[config.mk]
export PLATFORM = ihp-sg13g2
export DESIGN_NAME = spi_fetch_prefetch_flat
export DESIGN_NICKNAME = d
export VERILOG_FILES = /design/src/rtl/spi_fetch_prefetch_pkg.sv /design/src/rtl/spi_fetch_prefetch_if.sv /design/src/rtl/spi_fetch_prefetch.sv /design/src/flat_wrapper.sv
export SDC_FILE = /design/constraint.sdc
export NUM_CORES = 1
export LEC_CHECK = 0
export ABC_AREA = 1
export BUFFER_PORTS_ARGS = -buffer_cell sg13g2_buf_2
export CAP_MARGIN = 25
export CORE_MARGIN = 20
export CORE_UTILIZATION = 30
export DETAILED_ROUTE_END_ITERATION = 12
export PLACE_DENSITY = 0.53
export SKIP_LAST_GASP = 1
export SYNTH_ARGS = -nofsm -noshare
export SYNTH_HDL_FRONTEND = slang
export SYNTH_SLANG_ARGS = --single-unit
export TNS_END_PERCENT = 50
[constraint.sdc]
create_clock -name ACLK -period 2.8 [get_ports ACLK]
set_clock_uncertainty 0.05 [all_clocks]
set_input_delay 0.14 -clock ACLK [delete_from_list [all_inputs] [get_ports ACLK]]
set_output_delay 0.14 -clock ACLK [all_outputs]
set_load 0.01 [all_outputs]
[src/rtl/spi_fetch_prefetch_pkg.sv]
// Shared constants and the read-FSM state type for the fetch/prefetch bridge.
// Response codes are the AXI4-Lite RRESP/BRESP encodings.
package spi_fetch_prefetch_pkg;

    localparam logic [31:0] SPI_FLASH_LIMIT    = 32'h0000_8000;
    localparam logic [1:0]  AXI4_RESP_L_OKAY   = 2'b00;
    localparam logic [1:0]  AXI4_RESP_L_SLVERR = 2'b10;

    typedef enum logic [2:0] {
        IDLE,
        HIT_RESP,
        ERR_RESP,
        MISS_AR,
        MISS_R,
        MISS_RESP,
        PF_AR,
        PF_R
    } fetch_state_t;

endpackage

[src/rtl/spi_fetch_prefetch_if.sv]
// AXI4-Lite bus bundle with master/slave views.
// Write and read channels are both present; users tie off the ones they do not use.
interface axi4_lite_if #(
    parameter int DATA_SIZE = 32,
    parameter int ADDR_SIZE = 32
);
    logic                   awvalid;
    logic                   awready;
    logic [ADDR_SIZE-1:0]   awaddr;
    logic                   wvalid;
    logic                   wready;
    logic [DATA_SIZE-1:0]   wdata;
    logic [DATA_SIZE/8-1:0] wstrb;
    logic                   bvalid;
    logic                   bready;
    logic [1:0]             bresp;
    logic                   arvalid;
    logic                   arready;
    logic [ADDR_SIZE-1:0]   araddr;
    logic                   rvalid;
    logic                   rready;
    logic [DATA_SIZE-1:0]   rdata;
    logic [1:0]             rresp;

    modport master (
        output awvalid, awaddr, wvalid, wdata, wstrb, bready, arvalid, araddr, rready,
        input  awready, wready, bvalid, bresp, arready, rvalid, rdata, rresp
    );

    modport slave (
        input  awvalid, awaddr, wvalid, wdata, wstrb, bready, arvalid, araddr, rready,
        output awready, wready, bvalid, bresp, arready, rvalid, rdata, rresp
    );
endinterface

[src/rtl/spi_fetch_prefetch.sv]
// Read-only fetch bridge with a one-word next-line prefetch buffer; hit/error respond 1 cycle after AR,
// misses 1 cycle after the flash R beat. Core AR is stalled while any flash transaction is in flight.
module spi_fetch_prefetch
    import spi_fetch_prefetch_pkg::*;
#(
    parameter bit          PREFETCH_EN = 1'b1,
    parameter logic [31:0] FLASH_LIMIT = SPI_FLASH_LIMIT
) (
    input  logic        ACLK,
    input  logic        ARESETn,
    axi4_lite_if.slave  core,
    axi4_lite_if.master flash
);

    fetch_state_t state;
    logic [31:0]  req;
    logic         pf_vld;
    logic [29:0]  pf_tag;
    logic [31:0]  pf_dat;

    logic         ar_rdy;
    logic         r_vld;
    logic [31:0]  r_dat;
    logic [1:0]   r_resp;
    logic         f_arvld;
    logic [31:0]  f_araddr;
    logic         f_rrdy;

    logic         aw_rdy;
    logic         w_rdy;
    logic         aw_cap;
    logic         w_cap;
    logic         b_vld;

    logic [31:0]  req_word;
    logic [32:0]  next_addr;
    logic         pf_ok;

    assign req_word  = {core.araddr[31:2], 2'b00};
    // 33-bit sum so an address near 2^32 cannot wrap below the limit
    assign next_addr = {1'b0, req} + 33'd4;
    assign pf_ok     = next_addr < {1'b0, FLASH_LIMIT};

    always_ff @(posedge ACLK or negedge ARESETn) begin
        if (!ARESETn) begin
            state    <= IDLE;
            req      <= '0;
            pf_vld   <= 1'b0;
            pf_tag   <= '0;
            pf_dat   <= '0;
            ar_rdy   <= 1'b0;
            r_vld    <= 1'b0;
            r_dat    <= '0;
            r_resp   <= AXI4_RESP_L_SLVERR;
            f_arvld  <= 1'b0;
            f_araddr <= '0;
            f_rrdy   <= 1'b0;
        end else begin
            case (state)
                IDLE: begin
                    if (ar_rdy && core.arvalid) begin
                        ar_rdy <= 1'b0;
                        req    <= req_word;
                        if (req_word >= FLASH_LIMIT) begin
                            state  <= ERR_RESP;
                            r_vld  <= 1'b1;
                            r_dat  <= '0;
                            r_resp <= AXI4_RESP_L_SLVERR;
                        end else if (pf_vld && pf_tag == core.araddr[31:2]) begin
                            state  <= HIT_RESP;
                            r_vld  <= 1'b1;
                            r_dat  <= pf_dat;
                            r_resp <= AXI4_RESP_L_OKAY;
                        end else begin
                            state    <= MISS_AR;
                            f_arvld  <= 1'b1;
                            f_araddr <= req_word;
                        end
                    end else begin
                        ar_rdy <= 1'b1;
                    end
                end
                HIT_RESP: begin
                    if (core.rready) begin
                        r_vld  <= 1'b0;
                        pf_vld <= 1'b0;
                        ar_rdy <= 1'b1;
                        state  <= IDLE;
                    end
                end
                ERR_RESP: begin
                    if (core.rready) begin
                        r_vld  <= 1'b0;
                        ar_rdy <= 1'b1;
                        state  <= IDLE;
                    end
                end
                MISS_AR: begin
                    if (flash.arready) begin
                        f_arvld <= 1'b0;
                        f_rrdy  <= 1'b1;
                        state   <= MISS_R;
                    end
                end
                MISS_R: begin
                    if (flash.rvalid) begin
                        f_rrdy <= 1'b0;
                        r_vld  <= 1'b1;
                        r_dat  <= flash.rdata;
                        r_resp <= flash.rresp;
                        state  <= MISS_RESP;
                    end
                end
                MISS_RESP: begin
                    if (core.rready) begin
                        r_vld <= 1'b0;
                        if (r_resp != AXI4_RESP_L_OKAY) begin
                            pf_vld <= 1'b0;
                        end
                        if (PREFETCH_EN && r_resp == AXI4_RESP_L_OKAY && pf_ok) begin
                            f_arvld  <= 1'b1;
                            f_araddr <= next_addr[31:0];
                            state    <= PF_AR;
                        end else begin
                            ar_rdy <= 1'b1;
                            state  <= IDLE;
                        end
                    end
                end
                PF_AR: begin
                    if (flash.arready) begin
                        f_arvld <= 1'b0;
                        f_rrdy  <= 1'b1;
                        state   <= PF_R;
                    end
                end
                PF_R: begin
                    if (flash.rvalid) begin
                        f_rrdy <= 1'b0;
                        if (flash.rresp == AXI4_RESP_L_OKAY) begin
                            pf_vld <= 1'b1;
                            pf_tag <= next_addr[31:2];
                            pf_dat <= flash.rdata;
                        end else begin
                            pf_vld <= 1'b0;
                        end
                        ar_rdy <= 1'b1;
                        state  <= IDLE;
                    end
                end
                default: state <= IDLE;
            endcase
        end
    end

    // Writes are never forwarded: collect AW and W in any order, then answer SLVERR.
    always_ff @(posedge ACLK or negedge ARESETn) begin
        if (!ARESETn) begin
            aw_rdy <= 1'b0;
            w_rdy  <= 1'b0;
            aw_cap <= 1'b0;
            w_cap  <= 1'b0;
            b_vld  <= 1'b0;
        end else if (b_vld && core.bready) begin
            b_vld  <= 1'b0;
            aw_cap <= 1'b0;
            w_cap  <= 1'b0;
            aw_rdy <= 1'b1;
            w_rdy  <= 1'b1;
        end else begin
            if (aw_rdy && core.awvalid) begin
                aw_cap <= 1'b1;
                aw_rdy <= 1'b0;
            end else if (!aw_cap) begin
                aw_rdy <= 1'b1;
            end
            if (w_rdy && core.wvalid) begin
                w_cap <= 1'b1;
                w_rdy <= 1'b0;
            end else if (!w_cap) begin
                w_rdy <= 1'b1;
            end
            if (aw_cap && w_cap) begin
                b_vld <= 1'b1;
            end
        end
    end

    assign core.arready = ar_rdy;
    assign core.rvalid  = r_vld;
    assign core.rdata   = r_dat;
    assign core.rresp   = r_resp;
    assign core.awready = aw_rdy;
    assign core.wready  = w_rdy;
    assign core.bvalid  = b_vld;
    assign core.bresp   = AXI4_RESP_L_SLVERR;

    assign flash.arvalid = f_arvld;
    assign flash.araddr  = f_araddr;
    assign flash.rready  = f_rrdy;
    assign flash.awvalid = 1'b0;
    assign flash.awaddr  = '0;
    assign flash.wvalid  = 1'b0;
    assign flash.wdata   = '0;
    assign flash.wstrb   = '0;
    assign flash.bready  = 1'b0;

    logic unused_ok;
    assign unused_ok = ^{core.araddr[1:0], core.awaddr, core.wdata, core.wstrb,
                         flash.awready, flash.wready, flash.bvalid, flash.bresp};

endmodule

[src/flat_wrapper.sv]
// flat-port wrapper written by rule: the top's interface ports become plain ports
module spi_fetch_prefetch_flat import spi_fetch_prefetch_pkg::*;
#(
    parameter bit          PREFETCH_EN = 1'b1,
    parameter logic [31:0] FLASH_LIMIT = SPI_FLASH_LIMIT
)
  (ACLK, ARESETn, core_awvalid, core_awaddr, core_wvalid, core_wdata, core_wstrb, core_bready, core_arvalid, core_araddr, core_rready, core_awready, core_wready, core_bvalid, core_bresp, core_arready, core_rvalid, core_rdata, core_rresp, flash_awvalid, flash_awaddr, flash_wvalid, flash_wdata, flash_wstrb, flash_bready, flash_arvalid, flash_araddr, flash_rready, flash_awready, flash_wready, flash_bvalid, flash_bresp, flash_arready, flash_rvalid, flash_rdata, flash_rresp);
  axi4_lite_if core_i ();
  axi4_lite_if flash_i ();
  input  logic ACLK;
  input  logic ARESETn;
  input wire logic [$bits(core_i.awvalid)-1:0] core_awvalid;
  input wire logic [$bits(core_i.awaddr)-1:0] core_awaddr;
  input wire logic [$bits(core_i.wvalid)-1:0] core_wvalid;
  input wire logic [$bits(core_i.wdata)-1:0] core_wdata;
  input wire logic [$bits(core_i.wstrb)-1:0] core_wstrb;
  input wire logic [$bits(core_i.bready)-1:0] core_bready;
  input wire logic [$bits(core_i.arvalid)-1:0] core_arvalid;
  input wire logic [$bits(core_i.araddr)-1:0] core_araddr;
  input wire logic [$bits(core_i.rready)-1:0] core_rready;
  output wire logic [$bits(core_i.awready)-1:0] core_awready;
  output wire logic [$bits(core_i.wready)-1:0] core_wready;
  output wire logic [$bits(core_i.bvalid)-1:0] core_bvalid;
  output wire logic [$bits(core_i.bresp)-1:0] core_bresp;
  output wire logic [$bits(core_i.arready)-1:0] core_arready;
  output wire logic [$bits(core_i.rvalid)-1:0] core_rvalid;
  output wire logic [$bits(core_i.rdata)-1:0] core_rdata;
  output wire logic [$bits(core_i.rresp)-1:0] core_rresp;
  output wire logic [$bits(flash_i.awvalid)-1:0] flash_awvalid;
  output wire logic [$bits(flash_i.awaddr)-1:0] flash_awaddr;
  output wire logic [$bits(flash_i.wvalid)-1:0] flash_wvalid;
  output wire logic [$bits(flash_i.wdata)-1:0] flash_wdata;
  output wire logic [$bits(flash_i.wstrb)-1:0] flash_wstrb;
  output wire logic [$bits(flash_i.bready)-1:0] flash_bready;
  output wire logic [$bits(flash_i.arvalid)-1:0] flash_arvalid;
  output wire logic [$bits(flash_i.araddr)-1:0] flash_araddr;
  output wire logic [$bits(flash_i.rready)-1:0] flash_rready;
  input wire logic [$bits(flash_i.awready)-1:0] flash_awready;
  input wire logic [$bits(flash_i.wready)-1:0] flash_wready;
  input wire logic [$bits(flash_i.bvalid)-1:0] flash_bvalid;
  input wire logic [$bits(flash_i.bresp)-1:0] flash_bresp;
  input wire logic [$bits(flash_i.arready)-1:0] flash_arready;
  input wire logic [$bits(flash_i.rvalid)-1:0] flash_rvalid;
  input wire logic [$bits(flash_i.rdata)-1:0] flash_rdata;
  input wire logic [$bits(flash_i.rresp)-1:0] flash_rresp;
  assign core_i.awvalid = core_awvalid;
  assign core_i.awaddr = core_awaddr;
  assign core_i.wvalid = core_wvalid;
  assign core_i.wdata = core_wdata;
  assign core_i.wstrb = core_wstrb;
  assign core_i.bready = core_bready;
  assign core_i.arvalid = core_arvalid;
  assign core_i.araddr = core_araddr;
  assign core_i.rready = core_rready;
  assign core_awready = core_i.awready;
  assign core_wready = core_i.wready;
  assign core_bvalid = core_i.bvalid;
  assign core_bresp = core_i.bresp;
  assign core_arready = core_i.arready;
  assign core_rvalid = core_i.rvalid;
  assign core_rdata = core_i.rdata;
  assign core_rresp = core_i.rresp;
  assign flash_awvalid = flash_i.awvalid;
  assign flash_awaddr = flash_i.awaddr;
  assign flash_wvalid = flash_i.wvalid;
  assign flash_wdata = flash_i.wdata;
  assign flash_wstrb = flash_i.wstrb;
  assign flash_bready = flash_i.bready;
  assign flash_arvalid = flash_i.arvalid;
  assign flash_araddr = flash_i.araddr;
  assign flash_rready = flash_i.rready;
  assign flash_i.awready = flash_awready;
  assign flash_i.wready = flash_wready;
  assign flash_i.bvalid = flash_bvalid;
  assign flash_i.bresp = flash_bresp;
  assign flash_i.arready = flash_arready;
  assign flash_i.rvalid = flash_rvalid;
  assign flash_i.rdata = flash_rdata;
  assign flash_i.rresp = flash_rresp;
  spi_fetch_prefetch #(.PREFETCH_EN(PREFETCH_EN), .FLASH_LIMIT(FLASH_LIMIT)) u_core (.ACLK(ACLK), .ARESETn(ARESETn), .core(core_i), .flash(flash_i));
endmodule
==> run metrics, run 1 <==
Syn. warnings 1; Setup Crit Path Kind flip-flop to flip-flop; # rows slightly below 60; H-tree depth 5; vias 7003; part of the cycle the worst path needs 0.873; pre-CTS worst setup slack between 0.3 and 0.4 ns; Syn Area/Cell 16.3 um^2; max-fanout violation count 1; full die area roughly 70000 um^2; WP buf/inv 4; mux cell area share after synthesis 0.0497; Worst Path Arrival approximately 2.7 ns; DR vias/cell approximately 5.6; RSZ-0062 raised after global routing no; combinational family with the most area after synthesis simple AND/OR/NAND/NOR gates; first-pass GRT wire length between 50 and 60 mm; Hold Worst Slack 0.0726 ns; Post-DRT Antenna Nets 0; Seq/Total Area, Yosys 0.540; crit end category flip-flop; final wirelength 34.5 mm; Max Fclk roughly 410 MHz; worst IR drop on VDD 8.27 mV; top post-synthesis cells by area dfrbpq_1 (54%), buf_1 (5.3%), nor2_1 (5.3%); first-pass detailed-route iteration total 4; DP HPWL around 27 mm; TritonCTS buffer count 49; Wirelength per Cell 27.5 um; leading area contributor after synthesis dfrbpq_1; CTS clk-pin slew, worst paths roughly 0.030 ns; Leak approximately 2000 nW; die width 266 um; CTS tree built; layout cell share with drive strength beyond 1 0.196; root buffer cell buf_8; core footprint slightly above 50000 um^2; most used cell, CP nand3_1; CP Max Fanout 8; post-synthesis compound-gate area fraction 0.0977; Slew headroom 0.811; synthesis-to-finish area growth 27.3%; Cell variety after synth 29; endpoints failing setup 0; nets@finish around 1400; Skew-Pair Late Insertion Delay 0.37 ns; fillers 3185; Hold Path Class input port to flip-flop; port bufs 143; status complete, but fails checks; Fin Setup TNS 0 ns; final worst slack between 0.3 and 0.4 ns; TAP cells 0; ANT cells 0; global route overflow 0; commonest non-fill, non-tap cells in the layout dfrbpq_1 (169), buf_2 (150), nor2_1 (111); drt drc 0; commonest non-fill, non-tap cell in the layout dfrbpq_1; CP Launch Type flip-flop; failing checks max-fanout violations; critical-path cell list nand3_1 -> nor3_2 -> nand4_1 -> nor3_2 -> buf_2 -> buf_1 -> nand3_1 -> nand2_1 -> nand2_1 -> nor2_1 -> nand2_1 -> nor2_2 -> nand3_1 -> nand2_2 -> nand3_1 -> buf_4 -> buf_1 -> and2_1; vias in the first global route ~7500; final hold violations 0; simple-gate share of the synthesized area 0.198; Seq cells post-synth 169; Initial Util 0.305; Max-cap violations 0; Starting DRT DRC Count between 200 and 300; Max stage delay cell, worst path dfrbpq_1; Slew Limit Fails 0; XOR/XNOR Fraction of Synth Area 0.0199; Synth top area share 0.540; shortest period the worst path allows 2.44 ns; RePlAce Congestion around 0.57; largest net degree at the start of global routing 17; cells after synthesis about 940; Worst Max-Slew Pin Slew between 0.4 and 0.5 ns; Die Span Y roughly 270 um; Max Buffers Root-to-Sink 3; CP max stage delay 0.26 ns; Clock Sinks between 150 and 200; PD cells just over 500 nW/um^2; antenna violations before repair 0; worst endpoint required time roughly 3.0 ns; gr usage total 0.0635; Mapped Area between 15000 and 20000 um^2; I/O pin count approximately 290; CP delay by family, top simple AND/OR/NAND/NOR gates
==> cells in the mapped netlist, drive strengths merged <==
| cell type | n |
|---|---|
| dfrbpq | 169 |
| nand2 | 124 |
| buf | 119 |
| nor2 | 117 |
| a21oi | 78 |
| inv | 76 |
| mux2 | 42 |
| o21ai | 40 |
| a22oi | 39 |
| nand4 | 29 |
| nand3 | 21 |
| and2 | 18 |
| nor3 | 14 |
| nand2b | 12 |
| xnor2 | 12 |
| nor4 | 11 |
| nor2b | 9 |
| xor2 | 9 |
| tiehi | 1 |
| tielo | 1 |
==> per-stage QoR <==
step / util / area [um^2] / std cells / power (mW)
after floorplan: - / 15900 / 1014 / 6.53
after global placement: 0.335 / 16800 / 1129 / 7.25
after detailed placement: 0.335 / 16800 / 1129 / 7.27
after CTS: 0.388 / 19500 / 1257 / 9.90
after global routing: 0.388 / 19500 / 1257 / 10.4
final: 0.388 / 19500 / 1257 / 9.83
==> final timing paths <==
kind / start / end / slack [ns] / cells after the start
worst max-delay path: u_core.req[2]$_DFFE_PN0P_ / u_core.flash.araddr[21]$_DFFE_PN0P_ / 0.36 / 18
worst min-delay path: core_arvalid / u_core.core.arready$_DFFE_PN0P_ / 0.07 / 4
worst max register to register: u_core.req[2]$_DFFE_PN0P_ / u_core.flash.araddr[21]$_DFFE_PN0P_ / 0.36 / 18
worst min register to register: u_core.flash.araddr[16]$_DFFE_PN0P_ / u_core.flash.araddr[16]$_DFFE_PN0P_ / 0.22 / 1
max in group asynchronous: ARESETn / u_core.req[30]$_DFFE_PN0P_ / 1.93 / 4
min in group asynchronous: ARESETn / u_core.pf_dat[7]$_DFFE_PN0P_ / 0.14 / 2
==> flip-flops by register name, indices dropped and copies added (netlist names) <==
name,flops
u_core.core.rresp,2
u_core.flash.rready,1
u_core.pf_dat,32
u_core.pf_vld,1
u_core.w_cap,1
u_core.core.rdata,32
u_core.core.bvalid,1
u_core.req,30
u_core.flash.araddr,30
u_core.pf_tag,30
u_core.core.wready,1
u_core.core.awready,1
u_core.core.rvalid,1
u_core.state,3
u_core.flash.arvalid,1
u_core.aw_cap,1
u_core.core.arready,1
==> worst min-delay path: stages <==
cell,delay [ns]
buf_2,0.06
nand2_1,0.05
nor3_1,0.12
a21oi_1,0.06
==> repair_timing <==
item	in CTS	in global routing
resized for setup	0	0
endpoints found under the hold margin	103	0
hold buffers	70	0
setup buffers	0	0
==> cell families (layout without fill, tap and decap cells) <==
kind of cell,Yosys count,count (layout)
XOR/XNOR,21,21
other,2,75
buffers and inverters,195,438
AND/OR/NAND/NOR,355,355
AO/OA/AOI/OAI,157,157
multiplexers,42,42
flip-flops,169,169
==> routing by layer <==
layer / track usage / up-vias / wire length [um] / part of all wire
Metal1: - / 3740 / - / -
Metal2: 0.147 / 3178 / 18000 / 0.52
Metal3: 0.110 / 83 / 16200 / 0.47
Metal4: 0 / 2 / 344 / 0.010
Metal5: 0 / - / 9 / 0.00026
==> final cells by class <==
class                      count  area, um^2  share of cell area
clock inverter                 9        49.0             0.00251
timing repair buffer         304        3140               0.161
inverter                      76         414              0.0212
multi-input combinational    575        5600               0.287
sequential                   169        8280               0.424
clock buffer                  49        1500              0.0770
tie                           75         544              0.0279
==> power by group <==
part / internal [mW] / switching [mW]
clock network: 1.70 / 0.806
registers: 4.63 / 0.379
logic: 1.02 / 1.29
total: 7.35 / 2.47
(Power assumes the default switching activity.)
==> inputs of run 2 (changes only) <==
--- a/config.mk
+++ b/config.mk
@@ -11,6 +11,7 @@
 export CORE_MARGIN = 20
 export CORE_UTILIZATION = 30
 export DETAILED_ROUTE_END_ITERATION = 12
+export GPL_TIMING_DRIVEN = 0
 export PLACE_DENSITY = 0.53
 export SKIP_LAST_GASP = 1
 export SYNTH_ARGS = -nofsm -noshare
==> run 2 against run 1 <==
  * Power grew 2.8%
  * Sequential power about the same
  * Utilization up 1.8 points
  * Largest cell class unchanged
  * The flow still finishes with violations (max-fanout violations)
  * Hold slack better by 0.012 ns
  * Critical path type unchanged
  * Sequential share of layout area decreased by 1.9 points
  * Register-to-register slack worse by 0.12 ns
==> run metrics, run 2 (synthesis gave the netlist of run 1 again) <==
status complete, but fails checks; failing checks max-fanout violations; largest net degree at the start of global routing 17; Slew headroom 0.865; drt drc 0; vias in the first global route between 8000 and 9000; crit path from u_core.req[2]$_DFFE_PN0P_; first-pass GRT wire length slightly below 60 mm; first-pass detailed-route iteration total 4; R2R depth 18; die width between 200 and 300 um; shortest period the worst path allows around 2.6 ns; WL Metal3 between 15 and 20 mm; CTS clk-pin slew, worst paths roughly 0.03 ns; TritonCTS buffer count a little under 50; Max Buffers Root-to-Sink 3; Worst Path Arrival ~2.8 ns; TAP cells 0; DR vias/cell approximately 5.5; CP Max Fanout 8; root buffer cell buf_8; PD cells between 400 and 500 nW/um^2; Die Span Y 266 um; Net Sw Frac 0.259; Initial Util 0.305; DP HPWL about 31 mm; endpoints failing setup 0; fraction of power consumed by sequential logic 0.494; Metal4 routed wirelength ~700 um; H-tree depth 5; # rows between 50 and 60; vias about 7500; RSZ-0062 raised after global routing yes; worst IR drop on VDD 7.75 mV; commonest non-fill, non-tap cell in the layout buf_1; CP endpoint u_core.flash.araddr[18]$_DFFE_PN0P_; Finished Layout Cells ~1400; Hold Path Class input port to flip-flop; synthesis-to-finish area growth 33.3%; Setup Crit Path Kind flip-flop to flip-flop; I/O pin count between 200 and 300; sw power ~2.6 mW; worst hold stages 4; Reg-to-Reg Start u_core.req[2]$_DFFE_PN0P_; Post-DRT Antenna Nets 0; port bufs approximately 140; crit end category flip-flop; Wirelength per Cell 28.9 um; Fin Setup TNS 0 ns; part of the cycle the worst path needs 0.915; commonest non-fill, non-tap cells in the layout buf_1 (183), dfrbpq_1 (169), buf_2 (149); full die area ~71000 um^2; CTS tree built; ANT cells 0; nets@finish about 1500; Skew-Pair Late Insertion Delay between 0.3 and 0.4 ns; R2R Path End u_core.flash.araddr[18]$_DFFE_PN0P_; CP Launch Type flip-flop; final wirelength 39.4 mm; register-to-register setup slack 0.24 ns; pre-CTS worst setup slack -0.0995 ns; internal power roughly 7.5 mW; Leak 1990 nW; Clock Sinks 169; core footprint just over 50000 um^2; Hold Worst Slack 0.0844 ns; Max-cap violations 0; Starting DRT DRC Count between 200 and 300; Max Fclk around 400 MHz; area of placed instances between 15000 and 20000 um^2; final worst slack approximately 0.24 ns; clock power share 0.251; Worst Max-Slew Pin Slew 0.339 ns; gr usage total 0.0727; RePlAce Congestion 0.565; combinational share of power 0.255; placed cells between 1000 and 1500; worst endpoint required time approximately 3 ns; final hold violations 0; global route overflow 0; max-fanout violation count 1; antenna violations before repair 0; end-of-flow core utilization 0.406; Slew Limit Fails 0; Pwr Total a little over 10 mW; Routed Metal2 length between 15 and 20 mm; layout cell share with drive strength beyond 1 0.185; fin area approximately 20000 um^2
run 2: worst min-delay path by stage:
stage / start / endpoint / slack (ns)
floorplan: core_awvalid / u_core.core.awready$_DFFE_PN0P_ / 0.16
global route: core_rready / u_core.pf_vld$_DFFE_PN0P_ / 0.09
finish: core_rready / u_core.pf_vld$_DFFE_PN0P_ / 0.08
global placement: u_core.flash.araddr[20]$_DFFE_PN0P_ / u_core.flash.araddr[20]$_DFFE_PN0P_ / 0.22
CTS: core_araddr[27] / u_core.req[27]$_DFFE_PN0P_ / 0.001
detailed placement: u_core.flash.araddr[18]$_DFFE_PN0P_ / u_core.flash.araddr[18]$_DFFE_PN0P_ / 0.22
run 2: routing by layer:
metal   part of all wire  global-route usage  vias to the layer above
Metal1                 -                   -                     3949
Metal2              0.50               0.165                     3466
Metal3              0.48               0.129                       80
Metal4             0.018                   0                        2
Metal5          0.000025                   0                        -
run 2: repair_timing:
item                                   in CTS  in global routing
pin swaps                                   1                  3
endpoints found under the hold margin     103                  1
setup endpoints to repair                  23                 36
hold buffers                               68                  1
gates resized for setup                     1                  8
cloned                                      0                  0
setup buffers                               2                  7
run 2: area by class of cell:
cell class	count	area (um^2)
Buffer	119	1040
Clock buffer	49	1500
Clock inverter	9	49.0
Fill cell	3143	29900
Inverter	76	414
Multi-Input combinational cell	575	5600
Sequential cell	169	8280
Tie cell	75	544
Timing Repair Buffer	291	3020
run 2: power groups by stage:
stage | sequential, mW | combinational, mW | clock, mW
floorplan | 5.01 | 1.52 | 0
global placement | 5.02 | 2.39 | 0
detailed placement | 5.01 | 2.50 | 0
CTS | 4.99 | 2.58 | 2.57
global route | 5.06 | 2.89 | 2.68
finish | 4.99 | 2.58 | 2.53
run 2: worst max-delay path, cell delays in order (launching register included):
cell and delay (ns):
dfrbpq_1 0.19, buf_8 0.08, nand2_2 0.06, nor3_2 0.13, nand4_1 0.26, nor3_2 0.34
nand4_1 0.20, nand2_1 0.10, nand2_1 0.08, nor2_2 0.07, nand2_2 0.07, nor2_2 0.08
nand3_1 0.12, nand2_2 0.09, nand3_1 0.12, buf_8 0.12, buf_16 0.07, buf_2 0.11
and2_1 0.09
==> inputs of run 3 (changes only) <==
==> constraint.sdc (replaced) <==
create_clock -name ACLK -period 2.4 [get_ports ACLK]
set_clock_uncertainty 0.05 [all_clocks]
set_input_delay 0.12 -clock ACLK [delete_from_list [all_inputs] [get_ports ACLK]]
set_output_delay 0.12 -clock ACLK [all_outputs]
set_load 0.05 [all_outputs]
==> run 3 against run 2 <==
  * The run still ends with max-fanout violations unresolved
  * Die area stayed put
  * Clock-buffer cell count unchanged
  * Routed wire length grew 1.0%
  * Via count grew 0.84%
  * Flip-flop and latch count unchanged
  * Fmax is 11% higher
  * Critical path depth increased by 6
  * Global-route usage barely moved
  * First-iteration DRC count stayed put
  * Clock power up 17%
  * Critical path type unchanged
  * Critical endpoint is now u_core.flash.araddr[23]$_DFFE_PN0P_
  * Largest power group unchanged
  * Highest routed layer is now Metal4
==> run metrics, run 3 (synthesis gave the netlist of run 1 again) <==
Worst Max-Slew Pin Slew between 0.3 and 0.4 ns; CP Launch Type flip-flop; Post-DRT Antenna Nets 0; first-pass detailed-route iteration total 4; DP HPWL 30.8 mm; shortest period the worst path allows 2.31 ns; Max Buffers Root-to-Sink 3; RSZ-0062 raised after global routing yes; vias ~7600; fillers 3130; R2R depth 24; core footprint a little over 50000 um^2; final hold violations 0; DR vias/cell 5.46; Max stage delay cell, worst path dfrbpq_2; CTS tree built; failing checks max-fanout violations; WP buf/inv 9; gr usage total 0.0731; worst IR drop on VDD about 12 mV; crit end category flip-flop; fin area approximately 21000 um^2; Finished Layout Cells about 1400; layout cell share with drive strength beyond 1 0.195; part of the cycle the worst path needs 0.961; CP Max Fanout 7; CP delay by family, top simple AND/OR/NAND/NOR gates; die width between 200 and 300 um; Clock Sinks ~170; CTS clk-pin slew, worst paths roughly 0.03 ns; end-of-flow core utilization 0.414; Hold Path Class input port to flip-flop; placed cells 1227; status complete, but fails checks; WL Metal3 19.0 mm; Starting DRT DRC Count ~280; # rows 59; Skew-Pair Late Insertion Delay 0.37 ns; final wirelength roughly 40 mm; root buffer cell buf_8; hold wc startpoint core_rready; worst hold stages 4; CP max stage delay 0.20 ns; commonest non-fill, non-tap cells in the layout buf_1 (199), dfrbpq_1 (166), buf_2 (151); Max-cap violations 0; critical-path cell list nand3_1 -> nor3_2 -> nand4_1 -> buf_2 -> nor3_2 -> buf_8 -> buf_16 -> nand2_2 -> buf_1 -> buf_1 -> buf_1 -> nand2b_1 -> nand2_2 -> nand2_2 -> nor2_2 -> nand2_2 -> nor2_2 -> nand3_1 -> nand2_2 -> nand3_1 -> buf_8 -> buf_16 -> buf_1 -> and2_1; endpoints failing setup 0; port bufs 143; vias in the first global route between 8000 and 9000; antenna violations before repair 0; nets@finish around 1500; TritonCTS buffer count 49; PD cells ~610 nW/um^2; Initial Util 0.305; Max Fclk ~430 MHz; largest net degree at the start of global routing 17; Pwr Total roughly 13 mW; global route overflow 0; Min-Delay Endpoint u_core.pf_vld$_DFFE_PN0P_; ANT cells 0; RePlAce Congestion roughly 0.56; most used cell, CP nand2_2; Leak 1970 nW; Top Metal Used Metal4; Slew headroom 0.873; commonest non-fill, non-tap cell in the layout buf_1; synthesis-to-finish area growth 35.7%; H-tree depth 5; I/O pin count 294; max-fanout violation count 1; register-to-register setup slack between 0.09 and 0.1 ns; worst endpoint required time approximately 2.6 ns; Slew Limit Fails 0; R2R Path End u_core.flash.araddr[23]$_DFFE_PN0P_; TAP cells 0; Setup Crit Path Kind flip-flop to flip-flop; Worst Path Arrival 2.51 ns; Routed Metal2 length roughly 20 mm; Metal4 routed wirelength 780 um; Reg-to-Reg Start u_core.req[4]$_DFFE_PN0P_; Wirelength per Cell about 29 um; Die Span Y around 270 um; drt drc 0; first-pass GRT wire length 58.4 mm; full die area ~71000 um^2; area of placed instances 17700 um^2
## run 3: cell count changes in the layout (fill, tap and decap cells not counted), moves of 3 or more
cell      previous run  this run
buf_1              183       199
buf_16              19        23
nand2_1             92        86
dfrbpq_1           169       166
nand2_2             32        38
dfrbpq_2             0         3
## run 3: how the worst max path moves through the flow
| stage | start | end | slack (ns) | cells after the start |
|---|---|---|---|---|
| after floorplan | u_core.req[2]$_DFFE_PN0P_ | u_core.flash.araddr[10]$_DFFE_PN0P_ | 0.42 | 18 |
| after global placement | ARESETn | u_core.req[18]$_DFFE_PN0P_ | -0.24 | 1 |
| after detailed placement | u_core.req[2]$_DFFE_PN0P_ | u_core.flash.araddr[11]$_DFFE_PN0P_ | -0.50 | 21 |
| after CTS | u_core.pf_tag[11]$_DFFE_PN0P_ | u_core.core.rdata[23]$_DFFE_PN0P_ | -0.008 | 15 |
| after global routing | u_core.req[4]$_DFFE_PN0P_ | u_core.flash.araddr[12]$_DFFE_PN0P_ | -0.08 | 21 |
| final | u_core.req[4]$_DFFE_PN0P_ | u_core.flash.araddr[23]$_DFFE_PN0P_ | 0.09 | 24 |
## run 3: metal layers
metal,vias to the layer above,global-route usage
Metal1,3989,-
Metal2,3479,0.167
Metal3,92,0.129
Metal4,0,0
Metal5,-,0
## run 3: metrics by stage
step	hold slack (ns)	setup WS, ns	TNS [ns]
3_5_place_dp	0.217	-0.499	-14.33
6_report	0.0623	0.0944	0
5_1_grt	0.0737	-0.0842	-1.93
3_3_place_gp	0.213	-0.240	-28.67
2_1_floorplan	0.144	0.420	0
4_1_cts	0.0516	-0.00784	-0.00796
## run 3: report_power, final
group	internal (mW)	switching (mW)	total, mW
Clock	1.99	0.963	2.95
Sequential	5.41	0.422	5.83
Combinational	1.48	2.40	3.88
## run 3: layout make-up
| class | instances | area, um^2 | area share |
|---|---|---|---|
| multi-input cells | 575 | 5650 | 0.271 |
| flip-flops and latches | 169 | 8280 | 0.398 |
| clock inverters | 9 | 49.0 | 0.00235 |
| plain buffers | 118 | 1020 | 0.0488 |
| tie cells | 75 | 544 | 0.0261 |
| repair buffers | 314 | 3360 | 0.161 |
| clock buffers | 49 | 1500 | 0.0722 |
| inverters | 76 | 414 | 0.0199 |
## run 3: what timing repair did
item,in CTS,in global routing
hold buffers,70,0
endpoints found under the setup margin,42,46
resized for setup,21,15
hold endpoints to repair,108,0
pin swaps,11,11
setup buffers,15,16
gates cloned,0,0
## run 3: tightest hold or removal path, delay by kind of cell
family                 cells  cell delay, ns
and+or+nand+nor            1            0.05
AOI/OAI and AO/OA          2            0.15
buffers and inverters      1            0.08
